$ cat config.mk
export PLATFORM = ihp-sg13g2
export DESIGN_NAME = fetch_stage
export DESIGN_NICKNAME = d
export VERILOG_FILES = /design/src/rtl/fetch_stage.sv
export SDC_FILE = /design/constraint.sdc
export NUM_CORES = 1
export LEC_CHECK = 0
export BUFFER_PORTS_ARGS = -buffer_cell sg13g2_buf_4
export CORE_MARGIN = 35
export CORE_UTILIZATION = 40
export DETAILED_ROUTE_END_ITERATION = 8
export PLACE_DENSITY = 0.66
export SYNTH_ARGS = -nofsm -noshare
export SYNTH_HDL_FRONTEND = slang
export SYNTH_SLANG_ARGS = --single-unit
$ cat constraint.sdc
create_clock -name Clk -period 3.55 [get_ports Clk]
set_input_delay 0.71 -clock Clk [delete_from_list [all_inputs] [get_ports Clk]]
set_output_delay 0.71 -clock Clk [all_outputs]
set_load 0.1 [all_outputs]
$ cat src/rtl/fetch_stage.sv
// Instruction-fetch stage with IF/ID pipeline register: PC, req/ready handshake to
// instruction memory, decode back-pressure, branch redirect and fetch-timeout pulse.
module fetch_stage #(
  parameter int                    ADDR_WIDTH = 32,
  parameter logic [ADDR_WIDTH-1:0] RESET_PC   = {ADDR_WIDTH{1'b0}},
  parameter int                    MAX_WAIT   = 15
) (
  input  logic                  Clk,
  input  logic                  ResetN,
  output logic                  IMemReq,
  output logic [ADDR_WIDTH-1:0] IMemAddr,
  input  logic                  IMemReady,
  input  logic [31:0]           IMemRData,
  input  logic                  Stall,
  input  logic                  PCSrc,
  input  logic [ADDR_WIDTH-1:0] PCBranch,
  output logic [31:0]           Instr,
  output logic [5:0]            Op,
  output logic [5:0]            Funct,
  output logic [ADDR_WIDTH-1:0] PCPlus4,
  output logic                  InstrValid,
  output logic                  FetchErr
);

  localparam int CW = $clog2(MAX_WAIT + 1);

  typedef enum logic [0:0] {
    ST_IDLE  = 1'b0,
    ST_FETCH = 1'b1
  } state_t;

  state_t                  state_r, state_s;
  logic [ADDR_WIDTH-1:0]   pc_r, pc_s;
  logic [31:0]             instr_r, instr_s;
  logic [ADDR_WIDTH-1:0]   pcplus4_r, pcplus4_s;
  logic                    valid_r, valid_s;
  logic [CW-1:0]           wait_r, wait_s;

  logic                    req_s;
  logic                    accept_s;
  logic                    timeout_s;
  logic                    hold_s;
  logic [ADDR_WIDTH-1:0]   pc_inc_s;
  logic [ADDR_WIDTH-1:0]   target_s;
  logic                    unused_branch_lsb_s;

  // The low two target bits are dropped: instructions are word aligned.
  assign unused_branch_lsb_s = ^PCBranch[1:0];
  assign target_s            = {PCBranch[ADDR_WIDTH-1:2], 2'b00};
  assign pc_inc_s            = pc_r + {{(ADDR_WIDTH-3){1'b0}}, 3'b100};

  // Handshake qualifiers: a full IF/ID slot under Stall blocks new requests.
  always_comb begin
    hold_s    = valid_r && Stall;
    req_s     = 1'b0;
    accept_s  = 1'b0;
    timeout_s = 1'b0;
    if (state_r == ST_FETCH) begin
      req_s     = !hold_s;
      accept_s  = req_s && IMemReady && !PCSrc;
      timeout_s = req_s && !IMemReady && !PCSrc && (wait_r == CW'(MAX_WAIT - 1));
    end else begin
      req_s     = 1'b0;
    end
  end

  // Next-state for FSM, PC, IF/ID register and wait counter; redirect wins over all.
  always_comb begin
    state_s   = state_r;
    pc_s      = pc_r;
    instr_s   = instr_r;
    pcplus4_s = pcplus4_r;
    valid_s   = valid_r;
    wait_s    = wait_r;

    case (state_r)
      ST_IDLE:  state_s = ST_FETCH;
      ST_FETCH: state_s = ST_FETCH;
      default:  state_s = ST_IDLE;
    endcase

    if (PCSrc) begin
      pc_s    = target_s;
      valid_s = 1'b0;
    end else if (accept_s) begin
      pc_s      = pc_inc_s;
      instr_s   = IMemRData;
      pcplus4_s = pc_inc_s;
      valid_s   = 1'b1;
    end else if (!hold_s) begin
      valid_s = 1'b0;
    end else begin
      valid_s = valid_r;
    end

    // A timeout retries the same PC with a fresh count.
    if (PCSrc || !req_s || IMemReady) begin
      wait_s = {CW{1'b0}};
    end else if (timeout_s) begin
      wait_s = {CW{1'b0}};
    end else begin
      wait_s = wait_r + CW'(1);
    end
  end

  // State and pipeline registers.
  always_ff @(posedge Clk or negedge ResetN) begin
    if (!ResetN) begin
      state_r   <= ST_IDLE;
      pc_r      <= RESET_PC;
      instr_r   <= 32'h0000_0000;
      pcplus4_r <= {ADDR_WIDTH{1'b0}};
      valid_r   <= 1'b0;
      wait_r    <= {CW{1'b0}};
    end else begin
      state_r   <= state_s;
      pc_r      <= pc_s;
      instr_r   <= instr_s;
      pcplus4_r <= pcplus4_s;
      valid_r   <= valid_s;
      wait_r    <= wait_s;
    end
  end

  assign IMemReq    = req_s;
  assign IMemAddr   = pc_r;
  assign Instr      = instr_r;
  assign Op         = instr_r[31:26];
  assign Funct      = instr_r[5:0];
  assign PCPlus4    = pcplus4_r;
  assign InstrValid = valid_r;
  assign FetchErr   = timeout_s;

endmodule

$ cat ihp-sg13g2_excerpts/config.mk
# Excerpt of ihp-sg13g2/config.mk
# A value set with ?= is a default, which the design's own settings replace.
export DONT_USE_CELLS += \
sg13g2_lgcp_1 \
sg13g2_sighold \
sg13g2_slgcp_1 \
sg13g2_dfrbp_2
export CORE_MARGIN ?= 17.5
export PLACE_DENSITY ?= 0.65
export MIN_ROUTING_LAYER    ?= Metal2
export MAX_ROUTING_LAYER    ?= Metal5
$ cat ihp-sg13g2_excerpts/tech.lef
# Excerpt of ihp-sg13g2/lef/sg13g2_tech.lef
LAYER Metal2
  TYPE ROUTING ;
  DIRECTION VERTICAL ;
  PITCH 0.48 ;
  WIDTH 0.20 ;
END Metal2
LAYER Metal3
  TYPE ROUTING ;
  DIRECTION HORIZONTAL ;
  PITCH 0.42 ;
  WIDTH 0.20 ;
END Metal3
LAYER Metal4
  TYPE ROUTING ;
  DIRECTION VERTICAL ;
  PITCH 0.48 ;
  WIDTH 0.20 ;
END Metal4
LAYER Metal5
  TYPE ROUTING ;
  DIRECTION HORIZONTAL ;
  PITCH 0.42 ;
  WIDTH 0.20 ;
END Metal5
# Excerpt of ihp-sg13g2/lef/sg13g2_stdcell.lef
SITE CoreSite
  CLASS CORE ;
  SIZE 0.48 BY 3.78 ;
END CoreSite
$ cat ihp-sg13g2_excerpts/setRC.tcl
# Excerpt of ihp-sg13g2/setRC.tcl
# kohm/um and pF/um, for estimates until the routed wires are extracted.
set_layer_rc -layer Metal2 -resistance 2.53519E-03 -capacitance 1.69121E-04
set_layer_rc -layer Metal3 -resistance 1.54329E-03 -capacitance 1.82832E-04
set_layer_rc -layer Metal4 -resistance 6.31424E-04 -capacitance 1.66454E-04
set_layer_rc -layer Metal5 -resistance 6.84051E-04 -capacitance 8.57431E-05
set_wire_rc -signal -resistance 2.07259E-03 -capacitance 1.73072E-04
set_wire_rc -clock -resistance 2.48603E-03 -capacitance 1.44812E-04
$ cat ihp-sg13g2_excerpts/cells.lib
/* Parts of the Liberty data used for synthesis and timing (excerpt, values as in the source). It
   holds, for a selection of cell families, the type with the most instances after synthesis (run
   1). Some cells of the worst setup path after layout (run 1) are included. Some of that path's
   arcs have their delay table, with only the index points near the path's slews and loads. Of an
   arc's conditions, only those that set its delay on the path are kept. Further tables are
   examples, with their first few index points only. Everything else is left out. */
/* ihp-sg13g2/lib/sg13g2_stdcell_typ_1p20V_25C.lib */
library (sg13g2_stdcell_typ_1p20V_25C) {
  delay_model : table_lookup;
  capacitive_load_unit (1,pf);
  leakage_power_unit : "1pW";
  time_unit : "1ns";
  voltage_unit : "1V";
  nom_temperature : 25;
  nom_voltage : 1.2;
  operating_conditions (sg13g2_stdcell_typ_1p20V_25C) {
    process : 1;
    temperature : 25;
    voltage : 1.2;
  }
  power_lut_template (POWER_7x7ds1) {
    variable_1 : input_transition_time;
    variable_2 : total_output_net_capacitance;
  }
  lu_table_template (TIMING_DELAY_7x7ds1) {
    variable_1 : input_net_transition;
    variable_2 : total_output_net_capacitance;
  }
  power_lut_template (passive_POWER_7x1ds1) {
    variable_1 : input_transition_time;
  }
  cell (sg13g2_buf_1) {
    area : 7.2576;
    pin (X) {
      direction : "output";
      function : "A";
      max_capacitance : 0.3;
      timing () {
        related_pin : "A";
        timing_sense : positive_unate;
        timing_type : combinational;
        cell_rise (TIMING_DELAY_7x7ds1) {
          index_1 ("0.0186, 0.0966, 0.174, 0.3294, 0.6408");
          index_2 ("0.001, 0.0234, 0.039, 0.0648");
          values ( \
            "0.0497009, 0.115315, 0.158891, 0.230819", \
            "0.0829743, 0.149228, 0.192875, 0.26469", \
            "0.103788, 0.170779, 0.214343, 0.286279", \
            "0.132908, 0.202704, 0.246186, 0.317797", \
            "0.172056, 0.249008, 0.292117, 0.363637" \
          );
        }
      }
    }
    pin (A) {
      direction : "input";
      capacitance : 0.00226339;
    }
  }
  cell (sg13g2_buf_2) {
    area : 9.072;
    pin (X) {
      direction : "output";
      function : "A";
      max_capacitance : 0.6;
      timing () {
        related_pin : "A";
        timing_sense : positive_unate;
        timing_type : combinational;
        cell_rise (TIMING_DELAY_7x7ds1) {
          index_1 ("0.0966, 0.174");
          index_2 ("0.001, 0.0468");
          values ( \
            "0.0935084, 0.164723", \
            "0.117733, 0.190429" \
          );
        }
      }
    }
    pin (A) {
      direction : "input";
      capacitance : 0.00261926;
    }
  }
  cell (sg13g2_buf_4) {
    area : 14.5152;
    pin (X) {
      direction : "output";
      function : "A";
      max_capacitance : 1.2;
      timing () {
        related_pin : "A";
        timing_sense : positive_unate;
        timing_type : combinational;
        cell_rise (TIMING_DELAY_7x7ds1) {
          index_1 ("0.0186, 0.0966");
          index_2 ("0.001, 0.0936");
          values ( \
            "0.0708627, 0.146472", \
            "0.112562, 0.189354" \
          );
        }
      }
    }
    pin (A) {
      direction : "input";
      capacitance : 0.00370215;
    }
  }
  cell (sg13g2_dfrbpq_1) {
    area : 48.9888;
    cell_leakage_power : 510.516;
    pin (Q) {
      direction : "output";
      function : "IQ";
      max_capacitance : 0.3;
    }
    pin (CLK) {
      direction : "input";
      capacitance : 0.00276968;
      internal_power () {
        rise_power (passive_POWER_7x1ds1) {
          index_1 ("0.0186, 0.0966, 0.174");
          values ( \
            "0.0110468, 0.0106605, 0.0106869" \
          );
        }
      }
    }
    pin (D) {
      direction : "input";
      capacitance : 0.00141962;
    }
    pin (RESET_B) {
      direction : "input";
      capacitance : 0.00508666;
    }
    ff (IQ,IQN) {
      clear : "RESET_B'";
      clocked_on : "CLK";
      next_state : "D";
    }
  }
  cell (sg13g2_mux2_1) {
    area : 18.144;
    pin (X) {
      direction : "output";
      function : "(!S*A0)+(S*A1)";
      max_capacitance : 0.3;
      timing () {
        related_pin : "S";
        timing_sense : negative_unate;
        timing_type : combinational;
        when : "(A0 * !A1)";
        cell_fall (TIMING_DELAY_7x7ds1) {
          index_1 ("0.174, 0.3294, 0.6408");
          index_2 ("0.001, 0.0234");
          values ( \
            "0.193266, 0.259153", \
            "0.223782, 0.289763", \
            "0.268417, 0.334422" \
          );
        }
      }
    }
    pin (A0) {
      direction : "input";
      capacitance : 0.00278055;
    }
    pin (A1) {
      direction : "input";
      capacitance : 0.00288461;
    }
    pin (S) {
      direction : "input";
      capacitance : 0.00505031;
    }
  }
  cell (sg13g2_nand2_1) {
    area : 7.2576;
    pin (Y) {
      direction : "output";
      function : "!(A*B)";
      max_capacitance : 0.3;
      timing () {
        related_pin : "B";
        timing_sense : negative_unate;
        timing_type : combinational;
        cell_fall (TIMING_DELAY_7x7ds1) {
          index_1 ("0.0186, 0.0966");
          index_2 ("0.001, 0.0234");
          values ( \
            "0.0350609, 0.128175", \
            "0.0596944, 0.16506" \
          );
        }
      }
    }
    pin (A) {
      direction : "input";
      capacitance : 0.00288593;
    }
    pin (B) {
      direction : "input";
      capacitance : 0.00297812;
    }
  }
  cell (sg13g2_nand2b_1) {
    area : 9.072;
    pin (Y) {
      direction : "output";
      function : "!(!A_N*B)";
      max_capacitance : 0.3;
      timing () {
        related_pin : "A_N";
        timing_sense : positive_unate;
        timing_type : combinational;
        cell_fall (TIMING_DELAY_7x7ds1) {
          index_1 ("0.0966, 0.174");
          index_2 ("0.039, 0.0648");
          values ( \
            "0.25572, 0.361616", \
            "0.276001, 0.381948" \
          );
        }
      }
    }
    pin (A_N) {
      direction : "input";
      capacitance : 0.00224218;
    }
    pin (B) {
      direction : "input";
      capacitance : 0.00302537;
    }
  }
  cell (sg13g2_nor2_1) {
    area : 7.2576;
    cell_leakage_power : 82.9235;
    pin (Y) {
      direction : "output";
      function : "!(A+B)";
      max_capacitance : 0.3;
      timing () {
        related_pin : "B";
        timing_sense : negative_unate;
        timing_type : combinational;
        cell_rise (TIMING_DELAY_7x7ds1) {
          index_1 ("0.0966, 0.174, 0.3294");
          index_2 ("0.039, 0.0648, 0.108");
          values ( \
            "0.293381, 0.442158, 0.690831", \
            "0.327929, 0.476635, 0.725244", \
            "0.395804, 0.54924, 0.798443" \
          );
        }
      }
    }
    pin (A) {
      direction : "input";
      capacitance : 0.00304068;
    }
    pin (B) {
      direction : "input";
      capacitance : 0.00291906;
    }
  }
  cell (sg13g2_xnor2_1) {
    area : 14.5152;
    cell_leakage_power : 194.767;
    pin (Y) {
      direction : "output";
      function : "!(A^B)";
      max_capacitance : 0.3;
      internal_power () {
        related_pin : "B";
        rise_power (POWER_7x7ds1) {
          index_1 ("0.0186, 0.0966, 0.174");
          index_2 ("0.001, 0.0234");
          values ( \
            "0.00795466, 0.0079216", \
            "0.00761747, 0.00777512", \
            "0.00762305, 0.00778906" \
          );
        }
      }
    }
    pin (A) {
      direction : "input";
      capacitance : 0.00562179;
    }
    pin (B) {
      direction : "input";
      capacitance : 0.00508831;
    }
  }
}
Word-level counts from Yosys, hierarchy flattened
Cells that the tools add are included.
- register bits after elaboration: 102
- input bits: 69
- word-level logic and storage cells: 35
- add/subtract/negate cells: 2
- equality and inequality tests: 2
- multiplexer cells: 10
- bitwise logic cells: 1
- reductions and logical operators: 14
- operators with widths (kind ; number):
    32-bit two-way mux ; 2
    32-bit by 3-bit adder with 32-bit output (second input constant) ; 1
    4-bit two-way mux ; 2
    1-bit logical AND ; 6
    1-bit two-way mux ; 6
    4-bit by 1-bit adder with 4-bit output (second input constant) ; 1
    4-bit equality test (second input constant) ; 1
    1-bit logical NOT ; 4
    3-bit inequality test (second input constant) ; 1
    1-bit logical OR ; 2
    2-bit AND reduction ; 1
    2-bit nonzero test ; 1
    1-bit inverter ; 1

Logic depth before layout (Yosys ltp)
Gate-level depths: netlist (run 1).
- depth after elaboration: 8
- gate-level depth with buffers: 9
- gate-level depth less buffers: 5

Worst setup path before layout (run 1)
Ideal clock, no wire load.
- path type: in2out
- from: input port Stall
- to: output port FetchErr
- arrival: 2325 ps
- required time: 2840 ps
- path slack: 515 ps
- stages on the path: 4
- path buffers: 0
- cells stage by stage: nand2_1 -> and2_1 -> nand2_1 -> nor3_1
- longest elaborated chain between the ends: 6
- ends and longest elaborated chain (item ; line ; RTL):
    from (decl) ; 14 ; input logic Stall,
    1-bit logical AND ; 54 ; hold_s = valid_r && Stall;
    1-bit logical NOT ; 59 ; req_s = !hold_s;
    1-bit logical AND (3 in series) ; 61 ; timeout_s = req_s && !IMemReady && !PCSrc && (wait_r == CW'(MAX_WAIT - 1));
    1-bit two-way mux ; 58 ; if (state_r == ST_FETCH) begin
    to (decl) ; 22 ; output logic FetchErr
Every way passes these cells.

Worst setup path in the final report (run 1)
- from: input port IMemReady
- to: register instr_r[17] (netlist: Instr[17])
- longest elaborated chain between the ends: 4
- ends and longest elaborated chain (item ; line ; RTL):
    from (decl) ; 12 ; input logic IMemReady,
    1-bit logical AND (2 in series) ; 60 ; accept_s = req_s && IMemReady && !PCSrc;
    1-bit two-way mux ; 58 ;
    2-bit AND reduction (no line) ; - ;
    to (signal assigned) ; 118 ; instr_r <= instr_s;
    to (decl) ; 34 ; logic [31:0] instr_r, instr_s;
Every way passes these cells.
A chain may end at the register's enable or synchronous reset.

The excerpt's cells in the synthesized netlist (run 1)
- cells by type (library cell ; number ; area (um2)):
    dfrbpq_1 ; 98 ; 4800.9
    nor2_1 ; 47 ; 341.1
    xnor2_1 ; 39 ; 566.1
    nand2_1 ; 39 ; 283.0
    mux2_1 ; 36 ; 653.2
    buf_1 ; 30 ; 217.7
    buf_2 ; 13 ; 117.9
    buf_4 ; 4 ; 58.1
    nand2b_1 ; 1 ; 9.1
    types not in the excerpt (22) ; 165 ; 1925.0
    all cells ; 472 ; 8972.2

Cell delays on the worst setup path of the routed design (run 1)
With extracted wires. A load is pins plus wire; the timer also models wire resistance, so a delay can differ from the table's value at that load.
- path type: in2reg
- arrival at the input port: 0.7100 ns
- arc by arc (library cell ; timing arc ; transitions ; wire delay to the input (ns) ; input transition (ns) ; load capacitance (pF) ; cell delay (ns)):
    buf_4 ; A->X ; rise->rise ; 0.0002 ; 0.0004 ; 0.0074 ; 0.0663
    nand2_1 ; B->Y ; rise->fall ; 0.0000 ; 0.0242 ; 0.0165 ; 0.1019
    nand2b_1 ; A_N->Y ; fall->fall ; 0.0001 ; 0.1047 ; 0.0465 ; 0.2874
    nor2_1 ; B->Y ; fall->rise ; 0.0007 ; 0.2704 ; 0.0509 ; 0.4390
    buf_1 ; A->X ; rise->rise ; 0.0009 ; 0.4403 ; 0.0330 ; 0.2455
    buf_2 ; A->X ; rise->rise ; 0.0005 ; 0.1421 ; 0.0288 ; 0.1513
    buf_1 ; A->X ; rise->rise ; 0.0004 ; 0.0706 ; 0.0488 ; 0.2082
    mux2_1 ; S->X ; rise->fall ; 0.0006 ; 0.2034 ; 0.0038 ; 0.2074
- arrival: 2.4204 ns
- required time: 3.7303 ns
- path slack: 1.3099 ns

==> metrics.txt, run 1 <==
Pre-antenna DRT Iters=4; clk_skew=7.966 ps; simple-gate share of the synthesized area=15.92%; Cell variety after synth=31; DRC Markers=0; crit start category=input pin; gr ovfl total=0; leading cell type in the layout, fill and taps excluded=buf_4; YS warnings=1; Worst Max-Slew Pin Slew=440.3 ps; Post-CTS Hold Fix Bufs=0; Post-DRT Antenna Nets=0; DP Wirelength=18840 um; Skew-Pair Late Insertion Delay=300 ps; compound-cell area share of the yosys netlist=6.430%; mux share of post-synthesis cell area=7.280%; Setup TNS=0 ps; Seq/Total Area, Yosys=53.51%; layout cell share with drive strength beyond 1=31.19%; critical path data arrival time=2420 ps; PnR worst setup slack=1310 ps; average size of a mapped cell=19.01 um^2; final core area utilization=56.25%; run status=finished, violations left; H-tree depth=4; most frequent cells in the layout=173 x buf_4, 98 x dfrbpq_1, 47 x nor2_1, 45 x buf_1; maxcap violations=0; post_cts resized=0; relative slew slack=82.44%; post-route cell area=0.01206 mm^2; Wirelength per Cell=33.95 um; CTS clock-pin slew for the worst setup and hold paths=30 ps; mapped cell area=0.008972 mm^2; Yosys reg bits=98; die span in x=219.8 um; post-placement setup slack=975.4 ps; port bufs=173; Worst Setup End Kind=flip-flop; FF-to-FF Start=state_r$_DFF_PN0_; largest net degree at the start of global routing=17; Fmax=446.4 MHz; top layer in use=Metal4; initial antenna violation count=0; deepest clock path buffer count=2; Worst Reg-to-Reg Cells=7; chip height=219.8 um; Post-CTS Setup Bufs=0; TritonCTS clock tree=built; Filler Cells Inserted=1124; P&R area growth vs syn=34.44%; crit-path max FO=8; Hold Crit Depth=2; largest family of logic cells by synthesized area=simple AND/OR/NAND/NOR gates; Setup CP Type=in2reg; starting density of the core=41.84%; Nets=727; Starting DRT DRC Count=182; via count=3916; CTS Buf Count=17; CP Data Required Time=3730 ps; reg2reg end=Instr[17]$_DFFE_PN0P_; Post-DP Area=0.01124 mm^2; Boundary Pins=180; R2R setup slack=1610 ps; unrepaired setup endpoints after global routing=false; total power=4.008 mW; area of the die=0.04830 mm^2; failing checks=max-fanout violations; Hold Startpoint=PCPlus4[4]$_DFFE_PN0P_; first-pass GRT wire length=32720 um; cell count after synthesis=472; Final Instance Count excl. Fillers=670; post-synthesis xor/xnor area fraction=9.545%; antenna cells=0; vias in the first global route=4190; placed cell count=639; WL Metal3=11740 um; CTS sink cnt=98; vias per cell=5.845; Slew Limit Fails=0; tapcell count=0; row count=38; floorplan core area=0.02144 mm^2; WL final=22740 um; total track usage=6.136%; Root Buffer=buf_8; Lkg Pwr=687.8 nW; Fin Hold WS=308.4 ps; PwrDens=332.3 mW/mm^2; Hold WC Path Type=reg2reg; period utilization=63.10%; Metal2 WL=10780 um; GP Congestion=0.5922; WHS Endpoint=PCPlus4[4]$_DFFE_PN0P_; DR WL Metal4=223 um; Tmin final=2240 ps; Final setup viols=0; pins over their fanout limit=1; Worst VDD drop=3867 uV; Final Hold Viols=0
[Yosys cell counts]
cell      instances  area share (%)
o21ai_1          28             2.8
nor2_1           47             3.8
nor4_2            5             1.2
tielo             1           0.081
dfrbpq_1         98              54
nand2b_1          1            0.10
and4_1            2            0.32
and3_1            2            0.28
buf_16            1            0.51
and2_1            4            0.40
nor3_1            9            0.91
inv_1             7            0.42
mux2_1           36             7.3
or2_1             2            0.20
nand3_1          13             1.3
buf_1            30             2.4
buf_8             7             1.8
a21o_1            1            0.14
a22oi_1           1            0.12
tiehi             1           0.081
nor3_2           12             2.2
xnor2_1          39             6.3
buf_2            13             1.3
or4_1             2            0.32
nand2_1          39             3.2
nand4_1          11             1.3
a21oi_1          33             3.3
buf_4             4            0.65
nor2_2            1            0.12
xor2_1           20             3.2
nor4_1            2            0.24
[how the worst max path moves through the flow]
stage / from / end / depth (start not counted)
4_1_cts: IMemReady / Instr[17]$_DFFE_PN0P_ / 8
5_1_grt: IMemReady / Instr[17]$_DFFE_PN0P_ / 8
6_report: IMemReady / Instr[17]$_DFFE_PN0P_ / 8
2_1_floorplan: Stall / FetchErr / 4
3_5_place_dp: IMemReady / Instr[17]$_DFFE_PN0P_ / 8
3_3_place_gp: IMemReady / Instr[10]$_DFFE_PN0P_ / 8
[flip-flops by register name, indices dropped and copies added (netlist names)]
| name | count |
|---|---|
| IMemAddr | 30 |
| state_r | 1 |
| PCPlus4 | 30 |
| Instr | 32 |
| InstrValid | 1 |
| wait_r | 4 |
[where the power goes]
part / total [mW] / internal (mW) / switching, mW
clock network: 1.03 / 0.686 / 0.342
registers: 1.78 / 1.69 / 0.0906
logic: 1.20 / 0.324 / 0.876
total: 4.01 / 2.70 / 1.31
[routing by layer]
layer   track usage (%)  vias up
Metal1                -     2031
Metal4                0        0
Metal3            11.36       45
Metal2            13.34     1840
Metal5                0        -
[cells by family after synthesis]
logic type      after synthesis
xor+xnor                     59
compound gates               63
flops                        98
other cells                   2
simple gates                152
mux                          36
buf+inv                      62
[cell type report]
| type | instances | area [um^2] | share of cell area (%) |
|---|---|---|---|
| clock buffers | 17 | 749.3 | 6.212 |
| tie cells | 5 | 36.29 | 0.3008 |
| inverters | 7 | 38.10 | 0.3159 |
| repair buffers | 219 | 2847 | 23.60 |
| clock inverters | 14 | 76.20 | 0.6318 |
| multi-input cells | 310 | 3514 | 29.14 |
| flip-flops and latches | 98 | 4801 | 39.80 |
[critical path, stage by stage]
cell and delay (ps):
buf_4 70, nand2_1 100, nand2b_1 290, nor2_1 440
buf_1 250, buf_2 150, buf_1 210, mux2_1 210
(Power assumes the default switching activity.)
==> run 2, diff against run 1 <==
--- a/config.mk
+++ b/config.mk
@@ -5,11 +5,12 @@
 export SDC_FILE = /design/constraint.sdc
 export NUM_CORES = 1
 export LEC_CHECK = 0
+export ABC_AREA = 1
 export BUFFER_PORTS_ARGS = -buffer_cell sg13g2_buf_4
 export CORE_MARGIN = 35
 export CORE_UTILIZATION = 40
 export DETAILED_ROUTE_END_ITERATION = 8
-export PLACE_DENSITY = 0.66
+export PLACE_DENSITY = 0.67
 export SYNTH_ARGS = -nofsm -noshare
 export SYNTH_HDL_FRONTEND = slang
 export SYNTH_SLANG_ARGS = --single-unit
==> constraint.sdc (replaced) <==
create_clock -name Clk -period 2.15 [get_ports Clk]
set_input_delay 0.43 -clock Clk [delete_from_list [all_inputs] [get_ports Clk]]
set_output_delay 0.43 -clock Clk [all_outputs]
set_load 0.1 [all_outputs]
==> run 2 against run 1 <==
The run ends with max-fanout violations, negative setup slack unresolved. Clock skew fell by 3.8 ps. Setup slack got worse by 1300 ps. Register-to-register slack got worse by 1600 ps. Non-clock buffer count rose by 14. Clock power rose by 65%. Critical path type is now reg2reg. Largest cell class unchanged. Largest power group unchanged. Highest routed layer unchanged.
==> metrics.txt, run 2 <==
Seq/Total Area, Yosys=59.80% (+6.3 points); P&R area growth vs syn=44.75%; Skew-Pair Late Insertion Delay=290 ps (about the same); tapcell count=0 (unchanged); Metal2 WL=11280 um (+4.6%); Combinational Power Share=30.2% (+0.3 points); Tmin final=2184 ps; most frequent cells in the layout=174 x buf_4, 91 x dfrbpq_1, 86 x nand2_1, 72 x inv_1, 57 x buf_1; YS warnings=1 (unchanged); via count=3802 (-2.9%); starting density of the core=41.67% (-0.18 points); Slew Limit Fails=0 (unchanged); floorplan core area=0.01927 mm^2 (-10%); first-pass GRT wire length=30780 um (-5.9%); Starting DRT DRC Count=152 (-16%); DRC Markers=0 (unchanged); vias in the first global route=4003 (-4.5%); Lkg Pwr=574.9 nW (-16%); Pre-antenna DRT Iters=4 (unchanged); area of the die=0.04481 mm^2 (-7.2%); Final Hold Viols=0 (unchanged); top layer in use=Metal4; Post-DRT Antenna Nets=0 (unchanged); DP Wirelength=18050 um (-4.2%); Final Instance Count excl. Fillers=695 (+3.7%); Clock power frac=25.5% (-0.2 points); Wirelength per Cell=30.98 um (-8.7%); crit-path max FO=4 (-4); Critical Path Slowest Stage Cell=dfrbpq_2; CP dominant cell by count=nor3_2; Final setup viols=6 (+6); post-route cell area=0.01162 mm^2 (-3.7%); share of the synthesized area in the top cell type=59.80% (+6.3 points); Primary FF master, synth=dfrbpq_1; post-synth top area cell=dfrbpq_1; antenna cells=0 (unchanged); PnR worst setup slack=-34.09 ps (-1344 ps); chip height=211.7 um (-3.7%); port bufs=173 (unchanged); die span in x=211.7 um (-3.7%); mapped cell area=0.008029 mm^2 (-11%); Worst VDD drop=9905 uV (+160%); Worst Max-Slew Pin Slew=349.0 ps (-91.24 ps); deepest clock path buffer count=2 (unchanged); vias per cell=5.471 (-6.4%); average size of a mapped cell=17.45 um^2 (-8.2%); CTS Buf Count=17 (unchanged); CP Data Required Time=2320 ps (-1410 ps); largest net degree at the start of global routing=17 (unchanged); total track usage=6.218% (+0.082 points); CTS sink cnt=98 (unchanged); Cell variety after synth=26 (-16%); relative slew slack=86.08% (+3.6 points); TritonCTS clock tree=built; Hold WC Path Type=reg2reg; Nets=751 (+3.3%); Post-DP Area=0.01066 mm^2 (-5.2%); CP max stage delay=200 ps (-240 ps); H-tree depth=4 (unchanged); row count=36 (-5.3%); pins over their fanout limit=1 (unchanged); PwrDens=573.9 mW/mm^2 (+73%); cell count after synthesis=460 (-2.5%); layout cell share with drive strength beyond 1=31.65% (+0.46 points); Synth top cells by count=98 x dfrbpq_1, 88 x nand2_1, 60 x inv_1; GP Congestion=0.5617 (-5.2%); Worst Setup End Kind=flip-flop; largest cells by area after synthesis=dfrbpq_1 60%, nand2_1 8.0%, mux2_1 7.2%; Filler Cells Inserted=998 (-11%); unrepaired setup endpoints after global routing=true; critical path data arrival time=2360 ps (-60 ps); crit start category=flip-flop; gr ovfl total=0 (unchanged); Boundary Pins=180 (unchanged); period utilization=101.6%; Yosys reg bits=98 (unchanged); switching power=2.172 mW (+66%); sequential share of power=44.3% (about the same); placed cell count=650 (+1.7%); most numerous cell in the Yosys netlist=dfrbpq_1; Cell Int Power=4.496 mW (+67%); WL final=21530 um (-5.3%); final core area utilization=60.31% (+4.1 points); WL Metal3=10100 um (-14%); Fmax=457.9 MHz; clk_skew=4.177 ps (-3.789 ps); max FFs per register=32 (unchanged); DR WL Metal4=156 um (-30%); Setup CP Type=reg2reg; switching share of power=32.57% (-0.083 points); leading cell type in the layout, fill and taps excluded=buf_4; CTS clock-pin slew for the worst setup and hold paths=30 ps (about the same); initial antenna violation count=0 (unchanged); crit path cell chain=nand2_2, nor3_2, nand4_1, buf_2, nor3_2, nand4_1, nor3_2, nand3_1, nor3_2, nand3_1, nor3_2, nand3_1, nand2_1, nand3_1, nand2_1; Setup TNS=-106.2 ps (-106.2 ps); run status=finished, violations left; Root Buffer=buf_8; post-placement setup slack=18.57 ps (-956.8 ps); failing checks=max-fanout violations, negative setup slack; maxcap violations=0 (unchanged)
## run 2: final cells by class
| type | instances | area, um^2 | share of cell area, % |
|---|---|---|---|
| clock buffer | 18 | 756.6 | 6.511 |
| clock inverter | 14 | 76.20 | 0.6557 |
| inverter | 61 | 341.1 | 2.935 |
| multi-input combinational | 266 | 2638 | 22.70 |
| sequential | 98 | 4814 | 41.42 |
| tie | 5 | 36.29 | 0.3123 |
| timing repair buffer | 233 | 2959 | 25.46 |
## run 2: per-stage QoR
| stage | power (mW) | hold slack, ps |
|---|---|---|
| after floorplan | 4.367 | 258.3 |
| after global placement | 4.990 | 269.1 |
| after detailed placement | 5.006 | 276.6 |
| after CTS | 6.724 | 285.4 |
| after global routing | 6.874 | 289.0 |
| final | 6.669 | 284.6 |
## run 2: timing repair
action / in CTS / in global routing
setup buffers: 0 / 13
setup endpoints to repair: 2 / 17
gates resized for setup: 1 / 7
hold buffers: 0 / 0
pin swaps: 0 / 10
## run 2: layer usage
metal   global-route usage (%)  vias to the layer above
Metal1                       -                     2012
Metal2                   14.54                     1742
Metal3                   10.69                       48
Metal4                       0                        0
Metal5                       0                        -
## run 2: final timing paths
kind	startpoint	to	slack, ps	depth (start not counted)
worst min-delay path	wait_r[0]$_DFF_PN0_	wait_r[0]$_DFF_PN0_	280	1
min in group asynchronous	ResetN	InstrValid$_DFFE_PN0P_	340	1
worst max register to register	IMemAddr[2]$_DFFE_PN0P_	PCPlus4[29]$_DFFE_PN0P_	-30	15
max in group asynchronous	ResetN	Instr[8]$_DFFE_PN0P_	1260	3
worst max-delay path	IMemAddr[2]$_DFFE_PN0P_	PCPlus4[29]$_DFFE_PN0P_	-30	15
worst min register to register	wait_r[0]$_DFF_PN0_	wait_r[0]$_DFF_PN0_	280	1
## run 2: power by group through the flow
stage	Combinational, mW	Clock (mW)	Sequential (mW)
final	2.01	1.70	2.96
after CTS	2.03	1.73	2.96
after floorplan	0.418	0	3.95
after detailed placement	2.02	0	2.98
after global placement	2.02	0	2.97
after global routing	2.09	1.80	2.98
## run 2: cells by family (layout without fill, tap and decap cells)
| family | count (synthesis) | after routing | share of synthesized area [%] |
|---|---|---|---|
| AND/OR/NAND/NOR | 184 | 184 | 19.35 |
| multiplexers | 32 | 32 | 7.232 |
| AO/OA/AOI/OAI | 48 | 48 | 5.602 |
| XOR/XNOR | 2 | 2 | 0.3616 |
| flip-flops | 98 | 98 | 59.80 |
| other | 2 | 5 | 0.1808 |
| buffers and inverters | 94 | 326 | 7.480 |
## run 2: worst max-delay path, delay by kind of cell, from the launching register on
kind / cells / cell delay [ps]
and+or+nand+nor: 14 / 1720
DFF: 1 / 200
buffers and inverters: 1 / 120
==> run 3, diff against run 2 <==
--- a/config.mk
+++ b/config.mk
@@ -5,12 +5,12 @@
 export SDC_FILE = /design/constraint.sdc
 export NUM_CORES = 1
 export LEC_CHECK = 0
-export ABC_AREA = 1
+export ABC_AREA = 0
 export BUFFER_PORTS_ARGS = -buffer_cell sg13g2_buf_4
 export CORE_MARGIN = 35
-export CORE_UTILIZATION = 40
+export CORE_UTILIZATION = 52
 export DETAILED_ROUTE_END_ITERATION = 8
-export PLACE_DENSITY = 0.67
+export PLACE_DENSITY = 0.82
 export SYNTH_ARGS = -nofsm -noshare
 export SYNTH_HDL_FRONTEND = slang
 export SYNTH_SLANG_ARGS = --single-unit
==> run 3 against run 2 <==
The run ends with max-fanout violations unresolved. Setup slack better by 450 ps. Combinational power is essentially flat. Sequential cell count stayed put. Via count up 3.5%. Global-route usage up 1.0 points. Critical path depth down 8. Utilization grew 9.6 points. Maximum frequency increased by 26%. Clock skew is essentially flat.
==> metrics.txt, run 3 (same netlist as run 1, synthesis figures left out) <==
Setup CP Type=reg2reg; DP Wirelength=18690 um (+3.6%); total track usage=7.250% (+1.0 points); crit-path max FO=8 (+4); Multi-input gate area=0.003522 mm^2 (+33%); run status=finished, violations left; DRC Markers=0 (unchanged); post-route cell area=0.01177 mm^2 (+1.3%); Skew-Pair Late Insertion Delay=340 ps (+50 ps); WL final=22300 um (+3.6%); Fmax=575.6 MHz (+26%); CTS Buf Count=17 (unchanged); CTS sink cnt=98 (unchanged); most frequent cells in the layout=174 x buf_4, 98 x dfrbpq_1, 48 x buf_1, 47 x nor2_1; starting density of the core=53.28% (+12 points); Post-DP Area=0.01130 mm^2 (+6.1%); Metal2 WL=10550 um (-6.5%); initial antenna violation count=0 (unchanged); max FFs per register=32 (unchanged); Setup TNS=0 ps (+106.2 ps); deepest clock path buffer count=2 (unchanged); H-tree depth=4 (unchanged); CTS clock-pin slew for the worst setup and hold paths=40 ps (about the same); register area=0.004801 mm^2 (-0.26%); CP Buf/Inv Count=2 (+1); row count=34 (-5.6%); DR WL Metal4=140 um (-10%); critical path data arrival time=1940 ps (-420 ps); Worst Max-Slew Pin Slew=289.8 ps (-59.24 ps); PwrDens=506.9 mW/mm^2 (-12%); leading cell type in the layout, fill and taps excluded=buf_4; vias per cell=5.811 (+6.2%); P&R area growth vs syn=31.18%; total power=5.966 mW (-11%); crit path cell chain=nand4_1, or4_1, buf_1, buf_1, nor3_2, xnor2_1, a21oi_1; GP Congestion=0.6099 (+8.6%); area of the die=0.04054 mm^2 (-9.5%); CP Data Required Time=2360 ps (+40 ps); vias in the first global route=4215 (+5.3%); Worst Setup End Kind=flip-flop; floorplan core area=0.01684 mm^2 (-13%); first-pass GRT wire length=32050 um (+4.1%); relative slew slack=88.44% (+2.4 points); pins over their fanout limit=1 (unchanged); chip height=201.4 um (-4.9%); die span in x=201.4 um (-4.9%); unrepaired setup endpoints after global routing=false; period utilization=80.81% (-21 points); CP max stage delay=370 ps (+170 ps); Boundary Pins=180 (unchanged); Wirelength per Cell=32.94 um (+6.3%); Root Buffer=buf_4; Filler Cells Inserted=743 (-26%); failing checks=max-fanout violations; layout cell share with drive strength beyond 1=31.61% (-0.045 points); CP dominant cell by count=buf_1; kind of cell adding the most delay to the critical path=simple AND/OR/NAND/NOR gates; clk_skew=4.011 ps (-0.1664 ps); Final setup viols=0 (-6); gr ovfl total=0 (unchanged); Hold WC Path Type=in2reg; Starting DRT DRC Count=177 (+16%); tapcell count=0 (unchanged); Post-DRT Antenna Nets=0 (unchanged); post_cts resized=0 (-1); Pre-antenna DRT Iters=5 (+1); Tmin final=1737 ps (-446.8 ps); largest net degree at the start of global routing=17 (unchanged); antenna cells=0 (unchanged); WL Metal3=11610 um (+15%); Post-CTS Setup Bufs=0 (unchanged); Final Hold Viols=0 (unchanged); TritonCTS clock tree=built; maxcap violations=0 (unchanged); Post-CTS Hold Fix Bufs=0 (unchanged); via count=3934 (+3.5%); Lkg Pwr=417.2 nW (-27%); Nets=734 (-2.3%); Critical Path Slowest Stage Cell=or4_1; Slew Limit Fails=0 (unchanged); port bufs=173 (unchanged); crit start category=flip-flop; Worst VDD drop=7790 uV (-21%)
run 3: changes by cell type in the layout (fill, tap and decap cells not counted), sizes merged, moves of 19 or more:
cell and delta:
a21oi +24, inv -54, nand2 -53, nand3 -39
nor2 +37, xnor2 +38, xor2 +19
run 3: routing by layer:
metal   part of all wire (%)  global-route usage (%)
Metal3                    52                   13.25
Metal5                 0.022                       0
Metal2                    47                   15.97
Metal4                  0.63                       0
run 3: worst reg2reg max path, delay by kind of cell, from the launching register on:
kind / cells / stage delay [ps]
xor gates and xnor gates: 1 / 110
buffers and inverters: 2 / 360
and+or+nand+nor: 3 / 790
AOI/OAI and AO/OA: 1 / 80
DFF: 1 / 270
run 3: cell type report:
type | count | share of cell area (%)
flip-flops and latches | 98 | 40.79
multi-input cells | 310 | 29.92
repair buffers | 226 | 24.68
clock buffers | 17 | 3.330
clock inverters | 14 | 0.6474
inverters | 7 | 0.3237
tie cells | 5 | 0.3083
run 3: final timing paths:
kind	start	to	slack [ps]	cells past startpoint
max reg2reg	IMemAddr[11]$_DFFE_PN0P_	PCPlus4[29]$_DFFE_PN0P_	410	7
min in group asynchronous	ResetN	PCPlus4[16]$_DFFE_PN0P_	310	1
min	PCBranch[23]	IMemAddr[23]$_DFFE_PN0P_	250	3
min reg2reg	PCPlus4[24]$_DFFE_PN0P_	PCPlus4[24]$_DFFE_PN0P_	310	2
max	IMemAddr[11]$_DFFE_PN0P_	PCPlus4[29]$_DFFE_PN0P_	410	7
max in group asynchronous	ResetN	Instr[19]$_DFFE_PN0P_	1200	4
run 3: metrics by stage:
stage,std cells,hold slack [ps],utilization (%),setup slack [ps]
2_1_floorplan,475,324.6,-,54.28
3_3_place_gp,646,295.6,67.11,446.7
3_5_place_dp,646,296.2,67.11,402.3
4_1_cts,677,237.9,69.89,395.3
5_1_grt,677,227.6,69.89,275.7
6_report,677,253.2,69.89,412.7
run 3: where the power goes:
part	internal, mW	switching, mW
registers	2.78	0.150
clock network	0.581	0.470
logic	0.536	1.44
